## config.mk

```make
export PLATFORM = asap7
export DESIGN_NAME = router_grant_sched
export DESIGN_NICKNAME = d
export VERILOG_FILES = /design/src/rtl/router_grant_sched.sv
export SDC_FILE = /design/constraint.sdc
export NUM_CORES = 1
export LEC_CHECK = 0
export BUFFER_PORTS_ARGS = -buffer_cell BUFx3_ASAP7_75t_R
export CAP_MARGIN = 20
export CORE_UTILIZATION = 40
export CORNER = TC
export CTS_CLUSTER_DIAMETER = 50
export CTS_CLUSTER_SIZE = 24
export DETAILED_ROUTE_END_ITERATION = 12
export GPL_ROUTABILITY_DRIVEN = 0
export PLACE_DENSITY = 0.71
export SLEW_MARGIN = 20
export SYNTH_ARGS = -nofsm -noshare
export SYNTH_HDL_FRONTEND = slang
export SYNTH_SLANG_ARGS = --single-unit
```

## constraint.sdc

```tcl
# times in ps, capacitances in fF
create_clock -name CLK -period 210 [get_ports CLK]
set_input_delay 42 -clock CLK [delete_from_list [all_inputs] [get_ports CLK]]
set_output_delay 42 -clock CLK [all_outputs]
set_load 5 [all_outputs]
```

## src/rtl/router_grant_sched.sv

```systemverilog
// Round-robin, packet-locked grant scheduler for the P/C1/C2 merges of a 3-port tree router node.
// Optional hold-time watchdog is compiled in by defining ROUTER_GRANT_HOLD_WDT_EN.
`timescale 1ns/1ps
module router_grant_sched #(
    parameter int unsigned MAX_HOLD = 64,
    parameter int unsigned CW       = $clog2(MAX_HOLD + 1)
) (
    input  logic       CLK,
    input  logic       RESET,
    input  logic [1:0] P_req,
    input  logic [1:0] C1_req,
    input  logic [1:0] C2_req,
    input  logic       P_tail,
    input  logic       C1_tail,
    input  logic       C2_tail,
    output logic [1:0] P_Grant,
    output logic [1:0] C1_Grant,
    output logic [1:0] C2_Grant,
    output logic [2:0] busy,
    output logic [2:0] hold_err
);
    // State encoding doubles as the registered grant vector.
    typedef enum logic [1:0] {
        StIdle   = 2'b00,
        StGrant0 = 2'b01,
        StGrant1 = 2'b10
    } state_e;

    state_e     state_q [3];
    state_e     state_d [3];
    logic [2:0] ptr_q;
    logic [2:0] ptr_d;
    logic [2:0] busy_q;
    logic [2:0] fire;
    logic [1:0] req [3];
    logic [2:0] tail;
    logic       cur;

    assign req[0] = P_req;
    assign req[1] = C1_req;
    assign req[2] = C2_req;
    assign tail   = {C2_tail, C1_tail, P_tail};

    always_comb begin
        cur = 1'b0;
        for (int p = 0; p < 3; p++) begin
            state_d[p] = state_q[p];
            ptr_d[p]   = ptr_q[p];
            cur        = state_q[p][1];
            unique case (state_q[p])
                StIdle: begin
                    if (req[p] == 2'b11) begin
                        state_d[p] = ptr_q[p] ? StGrant1 : StGrant0;
                    end else if (req[p][0]) begin
                        state_d[p] = StGrant0;
                    end else if (req[p][1]) begin
                        state_d[p] = StGrant1;
                    end
                end
                StGrant0, StGrant1: begin
                    if (tail[p] || fire[p]) begin
                        if (req[p][~cur]) begin
                            state_d[p] = cur ? StGrant0 : StGrant1;
                            ptr_d[p]   = cur;
                        end else if (!(req[p][cur] && !fire[p])) begin
                            // A watchdog release never re-grants the offending input directly.
                            state_d[p] = StIdle;
                            ptr_d[p]   = ~cur;
                        end
                    end else if (!req[p][cur]) begin
                        state_d[p] = StIdle;
                        ptr_d[p]   = ~cur;
                    end
                end
                default: state_d[p] = StIdle;
            endcase
        end
    end

    always_ff @(posedge CLK) begin
        if (RESET) begin
            for (int p = 0; p < 3; p++) begin
                state_q[p] <= StIdle;
            end
            ptr_q  <= '0;
            busy_q <= '0;
        end else begin
            for (int p = 0; p < 3; p++) begin
                state_q[p] <= state_d[p];
                busy_q[p]  <= (state_d[p] != StIdle);
            end
            ptr_q <= ptr_d;
        end
    end

`ifdef ROUTER_GRANT_HOLD_WDT_EN
    logic [CW-1:0] cnt_q [3];
    logic [CW-1:0] cnt_d [3];
    logic [2:0]    herr_q;

    always_comb begin
        for (int p = 0; p < 3; p++) begin
            fire[p]  = (state_q[p] != StIdle) && (cnt_q[p] == CW'(MAX_HOLD));
            cnt_d[p] = (state_q[p] == StIdle || tail[p] || fire[p]) ? '0 : cnt_q[p] + CW'(1);
        end
    end

    always_ff @(posedge CLK) begin
        if (RESET) begin
            for (int p = 0; p < 3; p++) begin
                cnt_q[p] <= '0;
            end
            herr_q <= '0;
        end else begin
            for (int p = 0; p < 3; p++) begin
                cnt_q[p] <= cnt_d[p];
            end
            herr_q <= herr_q | fire;
        end
    end

    assign hold_err = herr_q;
`else
    assign fire     = '0;
    assign hold_err = '0;
`endif

    assign P_Grant  = state_q[0];
    assign C1_Grant = state_q[1];
    assign C2_Grant = state_q[2];
    assign busy     = busy_q;

endmodule

```

==> results of run 1 <==
kinds of logic after synthesis:
logic type,count (synthesis)
AO/OA/AOI/OAI,26
XOR/XNOR,1
buffers and inverters,23
flip-flops,12
other,1
AND/OR/NAND/NOR,29
state kept, by name, summed over array words and instances, names as in the netlist:
signal   cells
ptr_q        3
state_q      6
busy         3
power by group through the flow:
| stage | Clock [mW] | Sequential [mW] | Combinational (mW) |
|---|---|---|---|
| after floorplan | 0 | 0.0837 | 0.0439 |
| after global placement | 0 | 0.0844 | 0.0574 |
| after detailed placement | 0 | 0.0845 | 0.0580 |
| after CTS | 0.0472 | 0.0818 | 0.0581 |
| after global routing | 0.0495 | 0.0819 | 0.0638 |
| final | 0.0466 | 0.0815 | 0.0614 |
worst max-delay path by stage:
stage	from	slack, ps	end
floorplan	state_q[0][3]	13	ptr_q[1]
global placement	state_q[0][3]	22	ptr_q[1]
detailed placement	state_q[0][3]	18	ptr_q[1]
CTS	state_q[0][4]	0.6	C2_Grant[0]
global route	state_q[0][3]	0.06	C1_Grant[1]
finish	state_q[0][3]	5	C1_Grant[1]
repair_timing:
action | in CTS | in global routing
hold endpoints to repair | 0 | 0
setup buffers | 0 | 5
resized for setup | 0 | 2
endpoints found under the setup margin | 0 | 3
stage by stage:
| step | std cells | util, % | hold WS (ps) |
|---|---|---|---|
| after floorplan | 94 | - | 58.3 |
| after global placement | 146 | 50.8 | 62.9 |
| after detailed placement | 146 | 50.8 | 64.2 |
| after CTS | 150 | 52.0 | 14.9 |
| after global routing | 155 | 53.8 | 14.3 |
| final | 155 | 53.8 | 15.3 |
cell usage after synthesis, types with 2 or more instances:
cell type,n
OAI21x1,3
OA31x2,3
INVx1,12
AND2x2,10
INVx3,2
BUFx2,5
NAND2x1,2
OR4x1,2
NOR3x1,2
AO21x1,2
AND3x1,6
INVx2,3
OR3x1,2
AND4x1,2
OA211x2,6
OA21x2,6
DFFHQNx1,12
metal layers:
layer | vias to the layer above | routed length, um | part of all wire, % | global-route usage, %
M1 | 361 | - | - | -
M2 | 421 | 65 | 33 | 9.10
M6 | 0 | 0 | 0 | 0
M3 | 39 | 93 | 48 | 8.75
M5 | 0 | 13 | 6.7 | 2.82
M4 | 17 | 21 | 11 | 3.49
M7 | - | 0 | 0 | 0
worst register-to-register path, stage delays in order, from the launching register on:
cell,delay [ps]
DFFHQNx2,73
BUFx3,28
OA211x2,36
AO32x1,32
AOI211x1,16
layout make-up:
class / count / area [sq um]
Multi-Input combinational cell: 56 / 6.31
Clock buffer: 4 / 0.335
Tap cell: 38 / 1.11
Fill cell: 153 / 12.4
Timing Repair Buffer: 24 / 2.10
Sequential cell: 12 / 3.53
Inverter: 18 / 0.933
Tie cell: 3 / 0.131
==> Implementation_results.wiki, run 1 <==
{| class="wikitable"
! Metric !! Value
|-
| Count of pins over their slew limit || 0
|-
| Startpoint of the most critical hold path || RESET
|-
| Outcome || finished, final reports clean
|-
| Startpoint of the lowest-slack register-to-register path || state_q[0][2]
|-
| Part of the total power dissipated in sequential elements || 43.0%
|-
| Setup TNS || 0 ps
|-
| Setup slack of the most critical reg-to-reg path || 16 ps
|-
| FFs w/ async S/R, synth || 0%
|-
| Int Pwr || 129 uW
|-
| Fraction of power consumed by the clock network || 24.6%
|-
| Commonest cells after routing, fill and taps aside || BUFx3 (24), INVx1 (12), AND2x2 (10), DFFHQNx1 (10)
|-
| Largest voltage drop on the vdd net || 5.18 mV
|-
| Port buffer count || 19
|-
| Die H || 7.28 um
|-
| Share of the synthesized netlist area taken by xor and xnor gates || 1.44%
|-
| Detailed Route Iter0 Violations || 34
|-
| Proportion of netlist area held by the largest area contributor || 31.4%
|-
| Layout Cell Area excl Fill || 14.4 sq um
|-
| Number of cells on the critical path || 2
|-
| Net switching power figure || 60.2 uW
|-
| Overall via count from detail_route || 838
|-
| Synthesized area per cell || 0.121 sq um
|-
| Capture instance of the worst register-to-register path || ptr_q[1]
|-
| Yosys Warn Count || 2
|-
| Clock transition time at the flip-flop clock pins of the worst setup and hold paths || 24 ps
|-
| Largest net degree at the start of global routing || 8
|-
| Wire length of the first global-routing pass || 317 um
|-
| Number of H-tree branching levels || 1
|-
| Hold Path End || ptr_q[1]
|-
| Synthesized flop and latch total || 12
|-
| Drt first pass iters || 3
|-
| Synth-to-Final Area Change || 29.5%
|-
| Worst hold path class || in2reg
|-
| Worst relative slew slack || 78.9%
|-
| Max cap viols || 0
|-
| Logic pwr share || 32.4%
|-
| Category of the worst setup path capture point || primary output
|-
| # diodes || 0
|-
| Final worst-path cycle share || 97.6%
|-
| Crit path max-delay cell type || DFFHQNx1
|-
| Post-placement setup slack || 18.5 ps
|-
| Post-synthesis compound-gate area fraction || 30.3%
|-
| Combined area of all synthesized cells || 11.2 sq um
|-
| Standard cell area after detailed placement || 13.6 sq um
|-
| Final wirelength || 195 um
|-
| CTS tree || built
|-
| Root Buffer || BUFx2
|-
| Min Tclk post-route || 205 ps
|-
| GRT Resource Usage Total || 4.85%
|-
| Distinct cells, synth || 29
|-
| Main combinational cell family by area after synthesis || compound AO/OA/AOI/OAI gates
|-
| Ratio of cells with drive above 1 in the final layout || 54.7%
|-
| Simple-gate area share of the yosys netlist || 24.8%
|-
| Via-per-instance ratio || 5.41
|-
| Number of buffers inserted during clock tree synthesis || 3
|-
| Leakage || 12.5 nW
|-
| Cell-by-cell listing of the critical path || INVx4, BUFx3
|-
| Most common library cell in the layout ignoring fill and taps || BUFx3
|-
| Sequential share of the synthesized area || 31.4%
|-
| DR WL/cell || 1.26 um
|-
| Number of hold-repair buffers added at the cts stage || 0
|-
| Power density of the placed cells || 13100 nW/um^2
|-
| Number of placement rows || 19
|-
| I/O pin count || 23
|-
| Largest stage delay on the critical path || 81 ps
|-
| Fin Clk Skew || 3.06 ps
|-
| Buffering stage count on the worst path with inverters included || 2
|-
| Effective utilization at floorplan || 41.5%
|-
| Total global routing overflow || 0
|-
| Max Fanout on Critical Path || 6
|-
| Residual antenna-violating net count after detailed routing || 0
|-
| Number of cells on the worst hold path || 2
|-
| Power consumption || 189 uW
|-
| Number of cells on the worst reg-to-reg path || 4
|-
| Worst Max-Slew Pin Slew || 67.4 ps
|-
| Final worst-path setup slack || 5.06 ps
|-
| Required time at the endpoint of the critical path || 168 ps
|-
| Gate family responsible for the most delay along the worst path || flip-flops
|-
| Post-synthesis instance total || 92
|-
| Post-synth top flop || DFFHQNx1
|-
| Endpoints failing setup || 0
|-
| Highest Clock Rate || 4880 MHz
|-
| RSZ-0062 raised after global routing || false
|-
| Leading area contributor after synthesis || DFFHQNx1
|-
| Cell types with the largest area share after synthesis || DFFHQNx1 (31%), AND2x2 (7.8%), OA211x2 (6.3%)
|-
| Signal arrival time at the worst endpoint || 163 ps
|-
| Adder-cell area share of the yosys netlist || 0%
|-
| Horizontal die dimension || 7.28 um
|-
| Net switching share of the total power || 31.8%
|-
| Remaining design rule violation count || 0
|-
| Number of global-route vias before repair || 763
|-
| Critical path launch point type || flop
|-
| Total count of hold-check failures in the final report || 0
|-
| Final layout net count || 129
|-
| Sink Count || 12
|-
| Area enclosed by the die boundary || 53.0 sq um
|-
| Core outline area || 26.9 sq um
|-
| HPWL after detailed placement || 159 um
|-
| Crit Path Class || reg2out
|-
| Clock latency at the later pin of the worst-skew pair || 42 ps
|-
| Max clock buf depth || 2
|}
(Power assumes the default switching activity.)
==> inputs of run 2 (changes only) <==
--- a/config.mk
+++ b/config.mk
@@ -5,7 +5,7 @@
 export SDC_FILE = /design/constraint.sdc
 export NUM_CORES = 1
 export LEC_CHECK = 0
-export BUFFER_PORTS_ARGS = -buffer_cell BUFx3_ASAP7_75t_R
+export BUFFER_PORTS_ARGS = -buffer_cell BUFx2_ASAP7_75t_R
 export CAP_MARGIN = 20
 export CORE_UTILIZATION = 40
 export CORNER = TC
@@ -14,6 +14,7 @@
 export DETAILED_ROUTE_END_ITERATION = 12
 export GPL_ROUTABILITY_DRIVEN = 0
 export PLACE_DENSITY = 0.71
+export SETUP_SLACK_MARGIN = 10.0
 export SLEW_MARGIN = 20
 export SYNTH_ARGS = -nofsm -noshare
 export SYNTH_HDL_FRONTEND = slang
==> constraint.sdc (replaced) <==
# times in ps, capacitances in fF
create_clock -name CLK -period 210 [get_ports CLK]
set_input_delay 21 -clock CLK [delete_from_list [all_inputs] [get_ports CLK]]
set_output_delay 21 -clock CLK [all_outputs]
set_load 5 [all_outputs]
==> run 2 against run 1 <==
Compared with the run above:
- count of clock-buffer cells in the layout shrank 1
- non-clock buffer count down 5
- first-iteration DRC count decreased by 50%
- global-route usage decreased by 0.34 points
- maximum frequency grew 9.1%
- clock power down 23%
- worst setup slack gained 17 ps
- sequential cell count unchanged
- clock skew fell by 0.33 ps
- via count is 1.6% lower
- sequential power increased by 0.5%
==> Implementation_results.wiki, run 2 (synthesis gave the netlist of run 1 again) <==
{| class="wikitable"
! Metric !! Value
|-
| Outcome || finished, final reports clean
|-
| Number of cells on the worst reg-to-reg path || 4 (unchanged)
|-
| Total global routing overflow || 0 (unchanged)
|-
| Logic pwr share || 31.8% (-0.6 points)
|-
| RSZ-0062 raised after global routing || false
|-
| Setup TNS || 0 ps (unchanged)
|-
| Drt first pass iters || 2 (-1)
|-
| HPWL after detailed placement || 158 um (-0.75%)
|-
| Leakage || 10.8 nW (-14%)
|-
| Cells after DPL || 146 (unchanged)
|-
| GRT Resource Usage Total || 4.51% (-0.34 points)
|-
| Ratio of cells with drive above 1 in the final layout || 50.5% (-4.3 points)
|-
| Crit Path Class || reg2out
|-
| Endpoints failing setup || 0 (unchanged)
|-
| CTS tree || built
|-
| Die H || 7.28 um (unchanged)
|-
| Number of H-tree branching levels || 1 (unchanged)
|-
| Final layout net count || 124 (-3.9%)
|-
| Worst setup path startpoint || state_q[0][4]
|-
| Via-per-instance ratio || 5.54 (+2.4%)
|-
| Biggest register || state_q
|-
| Residual antenna-violating net count after detailed routing || 0 (unchanged)
|-
| Category of the worst setup path capture point || primary output
|-
| Number of placement rows || 19 (unchanged)
|-
| Setup slack of the most critical reg-to-reg path || 23 ps (+7 ps)
|-
| Capture instance of the worst register-to-register path || ptr_q[1]
|-
| Worst hold path class || in2reg
|-
| Crit path max-delay cell type || DFFHQNx1
|-
| Number of global-route vias before repair || 793 (+3.9%)
|-
| Wire length of the first global-routing pass || 306 um (-3.5%)
|-
| Count of pins over their slew limit || 0 (unchanged)
|-
| Remaining design rule violation count || 0 (unchanged)
|-
| # diodes || 0 (unchanged)
|-
| Min Tclk post-route || 188 ps (-17.1 ps)
|-
| Highest Clock Rate || 5320 MHz (+9.1%)
|-
| Clock latency at the later pin of the worst-skew pair || 40 ps (-2 ps)
|-
| Horizontal die dimension || 7.28 um (unchanged)
|-
| Final worst-path setup slack || 22.1 ps (+17.1 ps)
|-
| Net switching share of the total power || 33.0% (+1.2 points)
|-
| Final Non-Filler Cells || 149 (-3.9%)
|-
| Fraction of power consumed by the clock network || 20.7% (-3.9 points)
|-
| Max cap viols || 0 (unchanged)
|-
| Port buffer count || 19 (unchanged)
|-
| Part of the total power dissipated in sequential elements || 47.5% (+4.5 points)
|-
| Largest net degree at the start of global routing || 8 (unchanged)
|-
| Signal arrival time at the worst endpoint || 167 ps (+4 ps)
|-
| Power density of the placed cells || 12700 nW/um^2 (-3.2%)
|-
| Int Pwr || 116 uW (-11%)
|-
| Overall via count from detail_route || 825 (-1.6%)
|-
| Synth-to-Final Area Change || 21.8%
|-
| Number of hold-repair buffers added at the cts stage || 0 (unchanged)
|-
| Standard cell area after detailed placement || 13.4 sq um (-2.0%)
|-
| Largest stage delay on the critical path || 72 ps (-9 ps)
|-
| Hold_ws || 0.831 ps (-14.4 ps)
|-
| Required time at the endpoint of the critical path || 189 ps (+21 ps)
|-
| Final worst-path cycle share || 89.5% (-8.1 points)
|-
| Startpoint of the lowest-slack register-to-register path || state_q[0][3]
|-
| Effective utilization at floorplan || 41.5% (unchanged)
|-
| Max Fanout on Critical Path || 6 (unchanged)
|-
| Number of buffers inserted during clock tree synthesis || 3 (unchanged)
|-
| Number of flip-flops under the largest register name || 6 (unchanged)
|-
| Post-placement setup slack || 19.2 ps (+0.713 ps)
|-
| Most common library cell in the layout ignoring fill and taps || BUFx2
|-
| DR WL/cell || 1.25 um (-0.77%)
|-
| Final wirelength || 186 um (-4.6%)
|-
| Critical path launch point type || flop
|-
| Fin Clk Skew || 2.73 ps (-0.331 ps)
|-
| Post-cts gate resize count || 0 (unchanged)
|-
| Max clock buf depth || 2 (unchanged)
|-
| Core outline area || 26.9 sq um (unchanged)
|-
| Worst relative slew slack || 79.0% (about the same)
|-
| Net switching power figure || 57.0 uW (-5.4%)
|-
| Worst Max-Slew Pin Slew || 67.4 ps (-0.0770 ps)
|-
| Root Buffer || BUFx2
|-
| Largest voltage drop on the vdd net || 4.84 mV (-6.4%)
|-
| Sink Count || 12 (unchanged)
|-
| Fill cell total of the finished layout || 145 (-5.2%)
|-
| Worst setup path end || C2_Grant[0]
|-
| Layout Cell Area excl Fill || 13.6 sq um (-6.0%)
|-
| Commonest cells after routing, fill and taps aside || BUFx2 (22), INVx1 (12), DFFHQNx1 (12)
|-
| I/O pin count || 23 (unchanged)
|-
| Area enclosed by the die boundary || 53.0 sq um (unchanged)
|-
| Clock transition time at the flip-flop clock pins of the worst setup and hold paths || 22 ps (-2 ps)
|-
| Number of setup buffers added after CTS || 0 (unchanged)
|-
| Cell-by-cell listing of the critical path || INVx2, BUFx2
|-
| Total count of hold-check failures in the final report || 0 (unchanged)
|-
| Detailed Route Iter0 Violations || 17 (-50%)
|}
[run 2: cell count changes in the layout (fill, tap and decap cells not counted)]
cell	before	now
BUFx2	3	22
DFFHQNx2	2	0
BUFx3	24	0
DFFHQNx1	10	12
BUFx4f	1	0
[run 2: layer usage]
metal	global-route usage, %	vias to the layer above	share of wire [%]	wire length, um
M7	0	-	0	0
M6	0	0	0	0
M5	1.58	0	3.8	7
M4	2.36	14	8.6	16
M3	8.94	35	47	88
M2	9.27	426	40	74
M1	-	350	-	-
[run 2: power groups by stage]
stage	clock [mW]	combinational, mW	sequential (mW)
after floorplan	0	0.0439	0.0837
after global placement	0	0.0544	0.0844
after detailed placement	0	0.0551	0.0844
after CTS	0.0360	0.0552	0.0818
after global routing	0.0384	0.0572	0.0822
final	0.0357	0.0549	0.0819
[run 2: layout make-up]
class | count | area, sq um | share of cell area (%)
Multi-Input combinational cell | 56 | 6.31 | 46.5
Sequential cell | 12 | 3.50 | 25.8
Timing Repair Buffer | 19 | 1.39 | 10.2
Tap cell | 38 | 1.11 | 8.15
Inverter | 18 | 0.933 | 6.87
Clock buffer | 3 | 0.219 | 1.61
Tie cell | 3 | 0.131 | 0.966
[run 2: critical path: cells and delay by family (launching register included)]
| kind | cells | cell delay, ps |
|---|---|---|
| flops | 1 | 72 |
| buf+inv | 2 | 55 |
[run 2: stage by stage]
stage / power (mW) / utilization (%)
2_1_floorplan: 0.128 / -
3_3_place_gp: 0.139 / 49.8
3_5_place_dp: 0.140 / 49.8
4_1_cts: 0.173 / 50.6
5_1_grt: 0.178 / 50.6
6_report: 0.172 / 50.6
[run 2: worst min-delay path by stage]
stage               cells past startpoint            end       from
finish                                  2       ptr_q[1]      RESET
global route                            2       ptr_q[1]      RESET
CTS                                     2       ptr_q[1]      RESET
detailed placement                      2       ptr_q[1]      RESET
global placement                        2       ptr_q[1]      RESET
floorplan                               3  state_q[0][2]  C1_req[0]
